File: src/rtl/fetch_issue_buffer_if.sv
// Fetch/issue handshake bundle for fetch_issue_buffer.
// The slave modport is the buffer side; the master modport is the fetch/issue side.
interface fetch_issue_buffer_if #(
    parameter int unsigned DEPTH   = 8,
    parameter int unsigned FETCH_W = 2,
    parameter int unsigned ISSUE_W = 2,
    parameter int unsigned IW      = 16,
    parameter int unsigned AW      = 16
) ();
    logic                             fetch_valid;
    logic                             fetch_ready;
    logic [AW-1:0]                    fetch_pc;
    logic [FETCH_W*IW-1:0]            fetch_inst;
    logic [FETCH_W-1:0]               fetch_mask;
    logic [ISSUE_W-1:0]               issue_valid;
    logic [ISSUE_W*IW-1:0]            issue_inst;
    logic [ISSUE_W*AW-1:0]            issue_pc;
    logic [ISSUE_W*AW-1:0]            issue_pc_plus1;
    logic [$clog2(ISSUE_W+1)-1:0]     issue_take;
    logic                             flush;
    logic [$clog2(DEPTH+1)-1:0]       count;

    modport master (
        output fetch_valid, fetch_pc, fetch_inst, fetch_mask, issue_take, flush,
        input  fetch_ready, issue_valid, issue_inst, issue_pc, issue_pc_plus1, count
    );

    modport slave (
        input  fetch_valid, fetch_pc, fetch_inst, fetch_mask, issue_take, flush,
        output fetch_ready, issue_valid, issue_inst, issue_pc, issue_pc_plus1, count
    );
endinterface

File: src/rtl/fetch_issue_buffer.sv
// Circular fetch-to-issue instruction buffer with compacting multi-lane write and multi-slot issue.
// Optional FIB_PERF_COUNTERS_EN adds saturating stall_cnt / empty_cnt outputs.
module fetch_issue_buffer #(
    parameter int unsigned DEPTH   = 8,
    parameter int unsigned FETCH_W = 2,
    parameter int unsigned ISSUE_W = 2,
    parameter int unsigned IW      = 16,
    parameter int unsigned AW      = 16
) (
    input  logic                 clock,
    input  logic                 reset,
    fetch_issue_buffer_if.slave  bus
`ifdef FIB_PERF_COUNTERS_EN
    ,
    output logic [15:0]          stall_cnt,
    output logic [15:0]          empty_cnt
`endif
);
    localparam int unsigned PTR_W = $clog2(DEPTH);
    localparam int unsigned CNT_W = $clog2(DEPTH+1);
    localparam logic [CNT_W-1:0] READY_LIMIT = CNT_W'(DEPTH - FETCH_W);

    logic [IW-1:0]    mem_inst [DEPTH];
    logic [AW-1:0]    mem_pc   [DEPTH];
    logic [PTR_W-1:0] head;
    logic [PTR_W-1:0] tail;
    logic [CNT_W-1:0] count_q;

    logic             wr_fire;
    logic [CNT_W-1:0] ofs;
    logic [CNT_W-1:0] n_wr;
    logic [CNT_W-1:0] n_acc;
    logic [CNT_W-1:0] take_ext;
    logic [CNT_W-1:0] take_cl;
    logic [PTR_W-1:0] wr_slot [FETCH_W];

    assign bus.count       = count_q;
    // Ready depends only on registered occupancy, never on same-cycle take/flush.
    assign bus.fetch_ready = (count_q <= READY_LIMIT);
    assign wr_fire         = bus.fetch_valid && bus.fetch_ready && !bus.flush;

    assign take_ext = CNT_W'(bus.issue_take);
    assign take_cl  = (take_ext > count_q) ? count_q : take_ext;
    assign n_acc    = wr_fire ? n_wr : '0;

    // Masked-off lanes consume no slot: each valid lane lands at tail plus the number of valid lanes below it.
    always_comb begin
        ofs = '0;
        for (int unsigned i = 0; i < FETCH_W; i++) begin
            wr_slot[i] = tail + PTR_W'(ofs);
            if (bus.fetch_mask[i]) begin
                ofs = ofs + CNT_W'(1);
            end
        end
        n_wr = ofs;
    end

    always_ff @(posedge clock) begin
        if (wr_fire && !reset) begin
            for (int unsigned i = 0; i < FETCH_W; i++) begin
                if (bus.fetch_mask[i]) begin
                    mem_inst[wr_slot[i]] <= bus.fetch_inst[i*IW +: IW];
                    mem_pc[wr_slot[i]]   <= bus.fetch_pc + AW'(i);
                end
            end
        end
    end

    always_ff @(posedge clock) begin
        if (reset) begin
            head    <= '0;
            tail    <= '0;
            count_q <= '0;
        end else if (bus.flush) begin
            head    <= '0;
            tail    <= '0;
            count_q <= '0;
        end else begin
            tail    <= tail + PTR_W'(n_acc);
            head    <= head + PTR_W'(take_cl);
            count_q <= count_q + n_acc - take_cl;
        end
    end

    always_comb begin
        bus.issue_valid    = '0;
        bus.issue_inst     = '0;
        bus.issue_pc       = '0;
        bus.issue_pc_plus1 = '0;
        for (int unsigned k = 0; k < ISSUE_W; k++) begin
            if (count_q > CNT_W'(k)) begin
                bus.issue_valid[k]             = 1'b1;
                bus.issue_inst[k*IW +: IW]     = mem_inst[head + PTR_W'(k)];
                bus.issue_pc[k*AW +: AW]       = mem_pc[head + PTR_W'(k)];
                bus.issue_pc_plus1[k*AW +: AW] = mem_pc[head + PTR_W'(k)] + AW'(1);
            end
        end
    end

`ifdef FIB_PERF_COUNTERS_EN
    always_ff @(posedge clock) begin
        if (reset) begin
            stall_cnt <= '0;
            empty_cnt <= '0;
        end else begin
            if (bus.fetch_valid && !bus.fetch_ready && stall_cnt != '1) begin
                stall_cnt <= stall_cnt + 16'd1;
            end
            if (count_q == '0 && empty_cnt != '1) begin
                empty_cnt <= empty_cnt + 16'd1;
            end
        end
    end
`endif

endmodule
File: src/flat_wrapper.sv
// flat-port wrapper written by rule: the top's interface ports become plain ports
module fetch_issue_buffer_flat 
#(
    parameter int unsigned DEPTH   = 8,
    parameter int unsigned FETCH_W = 2,
    parameter int unsigned ISSUE_W = 2,
    parameter int unsigned IW      = 16,
    parameter int unsigned AW      = 16
)
  (clock, reset, bus_fetch_valid, bus_fetch_pc, bus_fetch_inst, bus_fetch_mask, bus_issue_take, bus_flush, bus_fetch_ready, bus_issue_valid, bus_issue_inst, bus_issue_pc, bus_issue_pc_plus1, bus_count);
  fetch_issue_buffer_if #(.DEPTH(DEPTH), .FETCH_W(FETCH_W), .ISSUE_W(ISSUE_W), .IW(IW), .AW(AW)) bus_i ();
  input  logic clock;
  input  logic reset;
  input wire logic [$bits(bus_i.fetch_valid)-1:0] bus_fetch_valid;
  input wire logic [$bits(bus_i.fetch_pc)-1:0] bus_fetch_pc;
  input wire logic [$bits(bus_i.fetch_inst)-1:0] bus_fetch_inst;
  input wire logic [$bits(bus_i.fetch_mask)-1:0] bus_fetch_mask;
  input wire logic [$bits(bus_i.issue_take)-1:0] bus_issue_take;
  input wire logic [$bits(bus_i.flush)-1:0] bus_flush;
  output wire logic [$bits(bus_i.fetch_ready)-1:0] bus_fetch_ready;
  output wire logic [$bits(bus_i.issue_valid)-1:0] bus_issue_valid;
  output wire logic [$bits(bus_i.issue_inst)-1:0] bus_issue_inst;
  output wire logic [$bits(bus_i.issue_pc)-1:0] bus_issue_pc;
  output wire logic [$bits(bus_i.issue_pc_plus1)-1:0] bus_issue_pc_plus1;
  output wire logic [$bits(bus_i.count)-1:0] bus_count;
  assign bus_i.fetch_valid = bus_fetch_valid;
  assign bus_i.fetch_pc = bus_fetch_pc;
  assign bus_i.fetch_inst = bus_fetch_inst;
  assign bus_i.fetch_mask = bus_fetch_mask;
  assign bus_i.issue_take = bus_issue_take;
  assign bus_i.flush = bus_flush;
  assign bus_fetch_ready = bus_i.fetch_ready;
  assign bus_issue_valid = bus_i.issue_valid;
  assign bus_issue_inst = bus_i.issue_inst;
  assign bus_issue_pc = bus_i.issue_pc;
  assign bus_issue_pc_plus1 = bus_i.issue_pc_plus1;
  assign bus_count = bus_i.count;
  fetch_issue_buffer #(.DEPTH(DEPTH), .FETCH_W(FETCH_W), .ISSUE_W(ISSUE_W), .IW(IW), .AW(AW)) u_core (.clock(clock), .reset(reset), .bus(bus_i));
endmodule
File: config.mk
export PLATFORM = asap7
export DESIGN_NAME = fetch_issue_buffer_flat
export DESIGN_NICKNAME = d
export VERILOG_FILES = /design/src/rtl/fetch_issue_buffer_if.sv /design/src/rtl/fetch_issue_buffer.sv /design/src/flat_wrapper.sv
export SDC_FILE = /design/constraint.sdc
export NUM_CORES = 1
export LEC_CHECK = 0
export ABC_AREA = 1
export BUFFER_PORTS_ARGS = -buffer_cell BUFx4_ASAP7_75t_R
export CAP_MARGIN = 20
export CORE_ASPECT_RATIO = 0.5
export CORE_MARGIN = 1
export CORE_UTILIZATION = 61
export CORNER = WC
export CTS_CLUSTER_DIAMETER = 50
export DETAILED_ROUTE_END_ITERATION = 12
export PLACE_DENSITY = 0.95
export SLEW_MARGIN = 10
export SYNTH_ARGS = -nofsm -noshare
export SYNTH_HDL_FRONTEND = slang
export SYNTH_SLANG_ARGS = --single-unit
export TNS_END_PERCENT = 1
File: constraint.sdc
# times in ps, capacitances in fF
create_clock -name clock -period 2020 [get_ports clock]
set_input_delay 404 -clock clock [delete_from_list [all_inputs] [get_ports clock]]
set_output_delay 404 -clock clock [all_outputs]
set_load 0.5 [all_outputs]
After elaboration in Yosys (flattened, before gate mapping)
Memories as Yosys holds them, arrays and structs flattened. A register that Yosys moved wholly into a read port is not among the register bits.
Index checks and enable logic that the tools add are counted.

word-level totals
  memories kept = 2
  input bits = 56
  logic and storage cells = 45
  memory bits (writable) = 256
  bits in registers = 10
  output and inout port bits = 103

operators by class
  magnitude comparators = 4
  multiplexer cells = 20
  add/sub/neg operators = 10
  reductions and logical operators = 6

memories
  name             words  width  read ports  clocked after memory_dff  write ports  RTL line                  text
  u_core.mem_inst  8      16     2           1                         2            fetch_issue_buffer.sv:23  logic [IW-1:0] mem_inst [DEPTH];
  u_core.mem_pc    8      16     2           1                         2            fetch_issue_buffer.sv:24  logic [AW-1:0] mem_pc [DEPTH];

operator list
  operator                                                                         number
  16-bit two-way mux                                                               6
  16-bit by 1-bit adder with 16-bit output, second input constant                  3
  4-bit two-way mux                                                                3
  1-bit two-way mux                                                                9
  4-bit by 1-bit greater-than comparator with 1-bit output, second input constant  2
  3-bit adder                                                                      2
  3-bit two-way mux                                                                2
  4-bit adder                                                                      1
  2-bit by 4-bit greater-than comparator with 1-bit output                         1
  4-bit by 3-bit <= comparator with 1-bit output, second input constant            1
  4-bit subtractor                                                                 1
  3-bit by 1-bit adder with 3-bit output                                           1
  3-bit by 1-bit adder with 3-bit output, second input constant                    1
  1-bit logical AND                                                                3
  1-bit by 1-bit adder with 2-bit output, second input constant                    1
  1-bit zero test                                                                  2
  2-bit OR reduction                                                               1

Longest topological paths before layout
Gate-level depths: netlist (run 1).

  depth after elaboration = 6
  mapped depth = 15
  depth with buffers taken out = 14

Worst setup path after synthesis (run 1)
Ideal clock, no wire load.

  kind = register to output
  start = reg u_core.head[1]
  end = out bus_issue_pc_plus1[30]
  data required time = 1,616.0 ps
  data arrival time = 527.9 ps
  buffers on the path = 1
  cell stages (with the launch flop) = 14
  setup slack = 1,088.1 ps
  cells stage by stage = DFFHQNx1 > INVx3 > NOR2x2 > BUFx3 > AOI22x1 > AOI21x1 > NOR2x2 > NOR2x1 > NAND2x2 > NOR3x2 > NAND3x2 > NOR2x2 > NAND3x1 > NAND2x2

on the way
  word-level cells in the longest chain between the ends = 4

RTL lines
  what                                      RTL line                  text
  from (decl)                               fetch_issue_buffer.sv:25  logic [PTR_W-1:0] head;
  from (signal assigned)                    fetch_issue_buffer.sv:80  head <= head + PTR_W'(take_cl);
  3-bit by 1-bit adder with 3-bit output    fetch_issue_buffer.sv:95  bus.issue_pc_plus1[k*AW +: AW] = mem_pc[head + PTR_W'(k)] + AW'(1);
  memory read 8 x 16 bit                    -
  16-bit by 1-bit adder with 16-bit output  fetch_issue_buffer.sv:95
  16-bit two-way mux                        fetch_issue_buffer.sv:91  if (count_q > CNT_W'(k)) begin
  to (decl)                                 flat_wrapper.sv:24        output wire logic [$bits(bus_i.issue_pc_plus1)-1:0] bus_issue_pc_plus1;

No other way between the ends.

Worst setup path after layout (run 1)
  start = reg u_core.head[1]
  end = out bus_issue_pc_plus1[31]

The elaborated chain is that of the path after synthesis.

==> results.json, run 1 <==
{
  "worstMarginPinSlew_ps": 267,
  "crit_top_cell": "NOR2x2",
  "ctsHoldBuffers": 0,
  "period_share_pct": 75.6,
  "track_usage_pct": 16.3,
  "routed_wl_mm": 7.14,
  "ios": 159,
  "vdd_drop_max_mv": 0.963,
  "clock_latency_ps": 125,
  "timing.slew.headroom_pct": 16.6,
  "antennaDiodeCount": 0,
  "core_um2": 415,
  "layout-drive-gt1-share_pct": 27.2,
  "grt_max_degree": 80,
  "wire_per_inst_um": 3.14,
  "postCtsSetupRepairBufs": 0,
  "cts_inserted_buffers": 15,
  "fin_skew_ps": 11.2,
  "num_rows": 53,
  "crit_chain": "INVx3, NOR2x2, BUFx5, AOI22x1, AO21x1, OAI21x1, INVx1, NOR3x2, NAND3x2, NOR2x2, NAND3x1, NAND2x2, BUFx4",
  "ys.warnings.count": 1,
  "die_w_um": 31.1,
  "cp_max_fo": 78,
  "m4_wirelength_mm": 1.57,
  "wl_m3_mm": 3.28,
  "arrival_ps": 1123,
  "stdcell_area_um2": 271,
  "grt_setup_unrepaired": "false",
  "cp_slowest_stage_delay_ps": 188,
  "final.setup.tns_ps": 0,
  "dieArea_um2": 513,
  "slowest_stage": "DFFHQNx2",
  "grt-busiest-layer": "M2",
  "die_h_um": 16.5,
  "synth.avg_cell_area_um2": 0.122,
  "gp_congestion": 0.636,
  "drtIter0Drc": 1113,
  "synthDominantCellAreaShare_pct": 30.1,
  "netlist_area_um2": 258,
  "maxCapViolations": 0,
  "root_buffer": "BUFx8",
  "fin_crit_ps": 1527,
  "vias": 21650,
  "vias_per_cell": 9.54,
  "drc": 0,
  "grt_util_m2_pct": 35.8,
  "fmax_mhz": 655,
  "gr-usage-m3_pct": 33.0,
  "grt_pass1_vias": 19040,
  "holdWs_ps": 82.1,
  "crit_type": "flip-flop to primary output",
  "post-synth-top-area-cell": "DFFHQNx1",
  "hold_viol_final": 0,
  "ys_seq_area_share_pct": 30.1,
  "dp_hpwl_mm": 4.62,
  "drt_first_pass_iters": 5,
  "cp.buffers_inverters": 4,
  "ant_nets": 0,
  "ctsHtreeMaxLevel": 1,
  "cp_top_family": "buffers and inverters",
  "start_kind": "flip-flop",
  "syn-num-nets": 2171,
  "synth_common_cells": "INVx1 (338), DFFHQNx1 (266), AO221x1 (247)",
  "synthFlopType": "DFFHQNx1",
  "setup_viol": 0,
  "power_density_mw_per_mm2": 1850,
  "clkTransAtPathRegs_ps": 27,
  "required_ps": 1616,
  "wl_m2_mm": 1.84,
  "maxSlewViolCount": 0,
  "areaGrowthSynthToFinish_pct": 5.39,
  "ys_types": 41,
  "grtUsagem4_pct": 5.53,
  "yosysMostFrequentCell": "INVx1",
  "start_util_pct": 62.1,
  "grt_first_pass_wirelength_mm": 10.5,
  "placed_cell_area_um2": 265,
  "tritoncts": "built",
  "hp-class": "flip-flop to flip-flop",
  "syn_inst": 2111,
  "cts_max_path_buffers": 3,
  "num-nets-final": 2188,
  "status": "finished clean",
  "leakage_nw": 3560,
  "cts_sinks": 266,
  "grt-ovfl-total": 0,
  "port_buffers": 158,
  "post_cts_resized": 0,
  "synth-seq-cells": 266,
  "async_flop_share_pct": 0,
  "synthTopCellsByArea": "DFFHQNx1 (30%), AO221x1 (14%), AO22x1 (6.9%)",
  "cp-end-kind": "primary output"
}
[report_power, final]
group,internal (mW),switching (mW)
Sequential,0.153,0.0104
Clock,0.0482,0.0441
Combinational,0.118,0.126
Total,0.319,0.180
[path summary, 6_finish.rpt]
check | start | to | slack [ps] | cells after the start
min | u_core.mem_pc[2][14] | u_core.mem_pc[2][14] | 82 | 1
max | u_core.head[1] | bus_issue_pc_plus1[31] | 493 | 13
min reg2reg | u_core.mem_pc[2][14] | u_core.mem_pc[2][14] | 82 | 1
max reg2reg | u_core.bus.count[2] | u_core.mem_pc[4][1] | 1228 | 11
[cell usage in the layout, fill, tap and decap left out, drive strengths merged, types with 15 or more instances in the layout]
master / count
INV: 354
DFFHQN: 266
AO221: 247
BUF: 214
AND2: 188
AO22: 135
NAND2: 121
AO21: 106
AND3: 87
OA21: 75
NOR2: 72
OAI21: 69
AOI21: 37
AOI22: 28
XOR2: 23
OR3: 22
AO32: 16
OA211: 15
[logic make-up (layout without fill, tap and decap cells)]
logic type,after synthesis,after routing,synth area share [%]
compound gates,747,747,36.4
xor+xnor,24,24,1.49
fa+ha+maj,4,4,0.317
buf+inv,542,568,11.9
flops,266,266,30.1
simple gates,528,528,19.7
[final cells by class]
| class | instances | area (um2) |
|---|---|---|
| Multi-Input combinational cell | 1303 | 149 |
| Fill cell | 1861 | 144 |
| Sequential cell | 266 | 77.6 |
| Timing Repair Buffer | 192 | 18.9 |
| Inverter | 350 | 15.6 |
| Clock buffer | 22 | 5.82 |
| Tap cell | 133 | 3.88 |
| Clock inverter | 4 | 0.394 |
[sequential cells by signal, summed over array words and instances (netlist names)]
name              flops
u_core.bus.count      4
u_core.mem_inst     128
u_core.tail           3
u_core.head           3
u_core.mem_pc       128
[through the flow]
step / total power [mW] / setup WS (ps) / cells / util, %
final: 0.503 / 493 / 2270 / 65.4
after global routing: 0.514 / 491 / 2270 / 65.4
after CTS: 0.499 / 548 / 2270 / 65.4
after detailed placement: 0.412 / 682 / 2244 / 63.9
after global placement: 0.408 / 697 / 2244 / 63.9
after floorplan: 0.346 / 1088 / 2111 / -
[per-layer routing]
layer	share of wire [%]	vias to the layer above
M1	-	7430
M5	5.9	24
M2	26	10903
M4	22	460
M6	0.34	0
M3	46	2833
M7	0	-
No activity file was read; power rests on OpenSTA's default activity.
==> inputs of run 2 (changes only) <==
- CORE_UTILIZATION: 61 -> 55
- PLACE_DENSITY: 0.95 -> 0.91
- clock period: 2020 -> 1365 ps (I/O delays scaled with it)
==> run 2 against run 1 <==
  * Design area is 0.15% higher
  * Power increased by 47%
  * Critical path depth did not move
  * Combinational power up 48%
  * Setup slack got worse by 400 ps
  * Non-clock buffer count up 3
  * Sequential share of layout area barely moved
  * Critical path type unchanged
==> results.json, run 2 (synthesized netlist as in run 1, its figures left out) <==
{
  "r2r_end": "u_core.mem_pc[0][11]",
  "leakage_nw": 3570,
  "power_density_mw_per_mm2": 2720,
  "port_buffers": 158,
  "stdcell_area_um2": 272,
  "final_cells": 2281,
  "clkTransAtPathRegs_ps": 25,
  "dp_hpwl_mm": 4.68,
  "layout_commonest_cell": "INVx1",
  "core_um2": 462,
  "setup_viol": 0,
  "crit_type": "flip-flop to primary output",
  "start_kind": "flip-flop",
  "drc": 0,
  "arrival_ps": 998,
  "m4_wirelength_mm": 1.51,
  "period_share_pct": 93.1,
  "vias_per_cell": 9.42,
  "ff2ff_path_depth": 12,
  "vias": 21490,
  "power_mw": 0.740,
  "gp_congestion": 0.625,
  "r2r_slack_ps": 581,
  "maxSlewViolCount": 0,
  "crit_path_end": "bus_issue_pc_plus1[15]",
  "placed_cell_area_um2": 266,
  "ios": 159,
  "grt_pass1_vias": 18716,
  "grt-ovfl-total": 0,
  "grt_setup_unrepaired": "false",
  "layout-drive-gt1-share_pct": 27.3,
  "fin_crit_ps": 1271,
  "die_w_um": 32.6,
  "tritoncts": "built",
  "hp-class": "flip-flop to flip-flop",
  "dp.cells": 2255,
  "num_rows": 56,
  "drtIter0Drc": 957,
  "final.setup.tns_ps": 0,
  "r2r-start": "u_core.tail[0]",
  "cts_max_path_buffers": 3,
  "dieArea_um2": 564,
  "vdd_drop_max_mv": 1.09,
  "ant_nets": 0,
  "fmax_mhz": 787,
  "hold_viol_final": 0,
  "cts_sinks": 266,
  "maxCapViolations": 0,
  "clock_latency_ps": 124,
  "wl_m3_mm": 3.32,
  "required_ps": 1092,
  "grt_max_degree": 101,
  "grt_first_pass_wirelength_mm": 10.4,
  "routed_wl_mm": 7.08,
  "fin_skew_ps": 10.5,
  "worstMarginPinSlew_ps": 266,
  "status": "finished clean",
  "die_h_um": 17.3,
  "wl_m2_mm": 1.96,
  "ctsHoldBuffers": 0,
  "mostFrequentLayoutCells": "INVx1 (336), DFFHQNx1 (263), AO221x1 (247)",
  "timing.slew.headroom_pct": 16.8,
  "drt_first_pass_iters": 5,
  "postCtsSetupRepairBufs": 0,
  "start_util_pct": 55.7,
  "final_core_util_pct": 58.8,
  "cp_max_fo": 33,
  "track_usage_pct": 14.5,
  "cp-end-kind": "primary output",
  "wire_per_inst_um": 3.11,
  "root_buffer": "BUFx8",
  "areaGrowthSynthToFinish_pct": 5.55,
  "cts_inserted_buffers": 15,
  "antennaDiodeCount": 0,
  "critPathLaunch": "u_core.head[0]",
  "ctsHtreeMaxLevel": 1,
  "post_cts_resized": 0,
  "num-nets-final": 2191
}
## run 2: cell types whose count changed in the layout (fill, tap and decap cells not counted)
| cell | previous run | this run |
|---|---|---|
| BUFx10 | 4 | 3 |
| BUFx6f | 0 | 1 |
| BUFx5 | 4 | 5 |
| BUFx4f | 1 | 0 |
| BUFx2 | 26 | 29 |
| INVx5 | 1 | 2 |
| BUFx3 | 5 | 4 |
## run 2: per-layer routing
layer / track usage, % / share of wire, %
M7: 0 / 0.042
M6: 0 / 0.042
M5: 3.41 / 3.9
M4: 4.94 / 21
M3: 29.1 / 47
M2: 33.2 / 28
## run 2: layout make-up
| cell class | count | area [um2] |
|---|---|---|
| tap | 141 | 4.11 |
| inverter | 350 | 15.6 |
| clock buffer | 21 | 5.57 |
| fill | 2132 | 190 |
| multi-input combinational | 1303 | 149 |
| sequential | 266 | 77.6 |
| clock inverter | 5 | 0.496 |
| timing repair buffer | 195 | 19.2 |
## run 2: how the worst min path moves through the flow
| stage | from | endpoint | slack, ps | cells after the start |
|---|---|---|---|---|
| 3_3_place_gp | u_core.mem_pc[2][14] | u_core.mem_pc[2][14] | 79 | 1 |
| 2_1_floorplan | u_core.mem_pc[2][14] | u_core.mem_pc[2][14] | 75 | 1 |
| 6_report | u_core.mem_pc[2][14] | u_core.mem_pc[2][14] | 80 | 1 |
| 4_1_cts | u_core.mem_pc[2][14] | u_core.mem_pc[2][14] | 79 | 1 |
| 5_1_grt | u_core.mem_pc[2][14] | u_core.mem_pc[2][14] | 82 | 1 |
| 3_5_place_dp | u_core.mem_pc[2][14] | u_core.mem_pc[2][14] | 78 | 1 |
## run 2: worst max-delay path: stages (launching register included)
cell and delay [ps]:
DFFHQNx3 177, INVx4 93, NOR2x2 128, BUFx2 102, AO22x1 64, OAI21x1 23, NAND2x1 35, INVx1 26
NOR3x1 34, NAND3x1 44, NOR3x1 42, NAND3x1 29, NAND2x1 16, BUFx4 39
## run 2: per-stage QoR
step	setup slack [ps]	hold WS (ps)
2_1_floorplan	564	75.1
3_3_place_gp	260	78.8
3_5_place_dp	246	78.0
4_1_cts	111	78.7
5_1_grt	68.0	81.6
6_report	94.3	79.6
## run 2: report_power, final
group / internal [mW] / switching [mW]
sequential: 0.226 / 0.0143
clock: 0.0689 / 0.0656
combinational: 0.175 / 0.186
total: 0.470 / 0.266
==> inputs of run 3 (changes only) <==
- MAX_ROUTING_LAYER: default -> M5
==> run 3 against run 2 <==
  * Critical endpoint is now bus_issue_pc_plus1[31]
  * Count of clock-buffer cells in the layout rose by 1
  * Utilization is 0.088 points lower
  * Sequential power is essentially flat
  * Non-clock buffer count down 1
==> results.json, run 3 (synthesized netlist as in run 1, its figures left out) <==
{
  "status": "finished clean",
  "dp_hpwl_mm": 4.66,
  "grt-ovfl-total": 0,
  "vias": 21598,
  "ctsHtreeMaxLevel": 1,
  "r2r_slack_ps": 590,
  "clkTransAtPathRegs_ps": 26,
  "num_rows": 56,
  "required_ps": 1092,
  "grt_pass1_vias": 18531,
  "vias_per_cell": 9.49,
  "cp_max_fo": 48,
  "hold_viol_final": 0,
  "wire_per_inst_um": 3.09,
  "ant_nets": 0,
  "fin_crit_ps": 1270,
  "tritoncts": "built",
  "hold_depth": 1,
  "dp_slack_ps": 246,
  "track_usage_pct": 18.6,
  "cts_max_path_buffers": 3,
  "root_buffer": "BUFx8",
  "grt_setup_unrepaired": "false",
  "leakage_nw": 3560,
  "cp-end-kind": "primary output",
  "clock_latency_ps": 123,
  "core_um2": 462,
  "areaGrowthSynthToFinish_pct": 5.39,
  "drt_first_pass_iters": 5,
  "r2r_end": "u_core.mem_pc[0][11]",
  "gp_congestion": 0.713,
  "r2r-start": "u_core.tail[0]",
  "routed_wl_mm": 7.03,
  "setup_viol": 0,
  "layout_commonest_cell": "INVx1",
  "die_h_um": 17.3,
  "start_kind": "flip-flop",
  "drtIter0Drc": 898,
  "final.setup.tns_ps": 0,
  "fin_skew_ps": 10.7,
  "mostFrequentLayoutCells": "INVx1 (336), DFFHQNx1 (263), AO221x1 (247)",
  "min_from": "u_core.mem_pc[2][14]",
  "power_density_mw_per_mm2": 2710,
  "regArea_um2": 77.6,
  "grt_first_pass_wirelength_mm": 10.4,
  "vdd_drop_max_mv": 1.18,
  "cp_top_family": "buffers and inverters",
  "start_util_pct": 55.7,
  "min_to": "u_core.mem_pc[2][14]",
  "dp.cells": 2254,
  "final_cells": 2277,
  "period_share_pct": 93.0,
  "arrival_ps": 997,
  "multi_input_area_um2": 149,
  "dieArea_um2": 564,
  "crit_chain": "INVx4, NOR2x2, BUFx2, AOI22x1, OA21x2, OA211x2, NOR2x1, AND3x1, INVx1, OAI21x1, NAND2x2, BUFx4",
  "timing.slew.headroom_pct": 9.86,
  "antennaDiodeCount": 0,
  "die_w_um": 32.6,
  "postCtsSetupRepairBufs": 0,
  "worstMarginPinSlew_ps": 288,
  "ff2ff_path_depth": 12,
  "layout-drive-gt1-share_pct": 27.2,
  "drc": 0,
  "holdWs_ps": 79.7,
  "hp-class": "flip-flop to flip-flop",
  "cts_sinks": 266,
  "crit_type": "flip-flop to primary output",
  "cp_slowest_stage_delay_ps": 164,
  "cp.buffers_inverters": 4,
  "grt_max_degree": 101,
  "slowest_stage": "DFFHQNx3",
  "cts_inserted_buffers": 15,
  "ios": 159,
  "post_cts_resized": 0,
  "maxCapViolations": 0,
  "ctsHoldBuffers": 0,
  "fmax_mhz": 787,
  "maxSlewViolCount": 0,
  "n_fill_cell": 2116,
  "num-nets-final": 2190,
  "port_buffers": 158,
  "setup_ws_ps": 95.1
}
run 3: cell count changes in the layout (fill, tap and decap cells not counted):
cell and change:
BUFx4f +2, BUFx10 -1, INVx5 -2, INVx3 -2
BUFx3 -1
run 3: worst reg2reg max path: stages, from the launching register on:
cell,delay [ps]
DFFHQNx1,108
NOR2x1,45
INVx1,42
OR3x1,58
AND2x2,38
NOR2x1,15
BUFx2,82
AND2x2,102
NOR2x1,60
BUFx2,95
AO21x1,54
AO21x1,39
OAI21x1,14
run 3: worst max-delay path by stage:
stage	slack, ps	to	start	depth (start not counted)
6_report	95	bus_issue_pc_plus1[31]	u_core.head[0]	12
5_1_grt	68	bus_issue_pc_plus1[13]	u_core.head[0]	12
4_1_cts	112	bus_issue_pc_plus1[13]	u_core.head[0]	12
3_5_place_dp	246	bus_issue_pc_plus1[13]	u_core.head[0]	12
3_3_place_gp	253	bus_issue_pc_plus1[13]	u_core.head[0]	12
2_1_floorplan	564	bus_issue_pc_plus1[30]	u_core.head[1]	13
run 3: final cells by class:
| cell class | count | area share [%] |
|---|---|---|
| inverter | 350 | 5.76 |
| clock inverter | 1 | 0.0537 |
| sequential | 266 | 28.6 |
| timing repair buffer | 194 | 7.03 |
| tap | 141 | 1.51 |
| multi-input combinational | 1303 | 55.0 |
| clock buffer | 22 | 2.06 |
run 3: report_power, final:
part	switching, mW	internal (mW)	leakage [nW]
Clock	0.0632	0.0673	122
Combinational	0.184	0.175	2730
Sequential	0.0152	0.226	706
run 3: through the flow:
stage                     power (mW)  cell area (um2)  util [%]
after floorplan                0.511              258         -
after global placement         0.603              266      57.5
after detailed placement       0.607              266      57.5
after CTS                      0.731              271      58.7
after global routing           0.753              271      58.7
final                          0.734              271      58.7
run 3: routing by layer:
metal | share of wire [%] | vias up | track usage, % | routed length, um
M4 | 21 | 385 | 4.16 | 1450
M2 | 29 | 11129 | 33.8 | 2030
M1 | - | 7432 | - | -
M5 | 4.3 | 0 | 3.05 | 300
M3 | 46 | 2652 | 28.7 | 3240
M6 | 0 | 0 | - | 0
M7 | 0 | - | - | 0
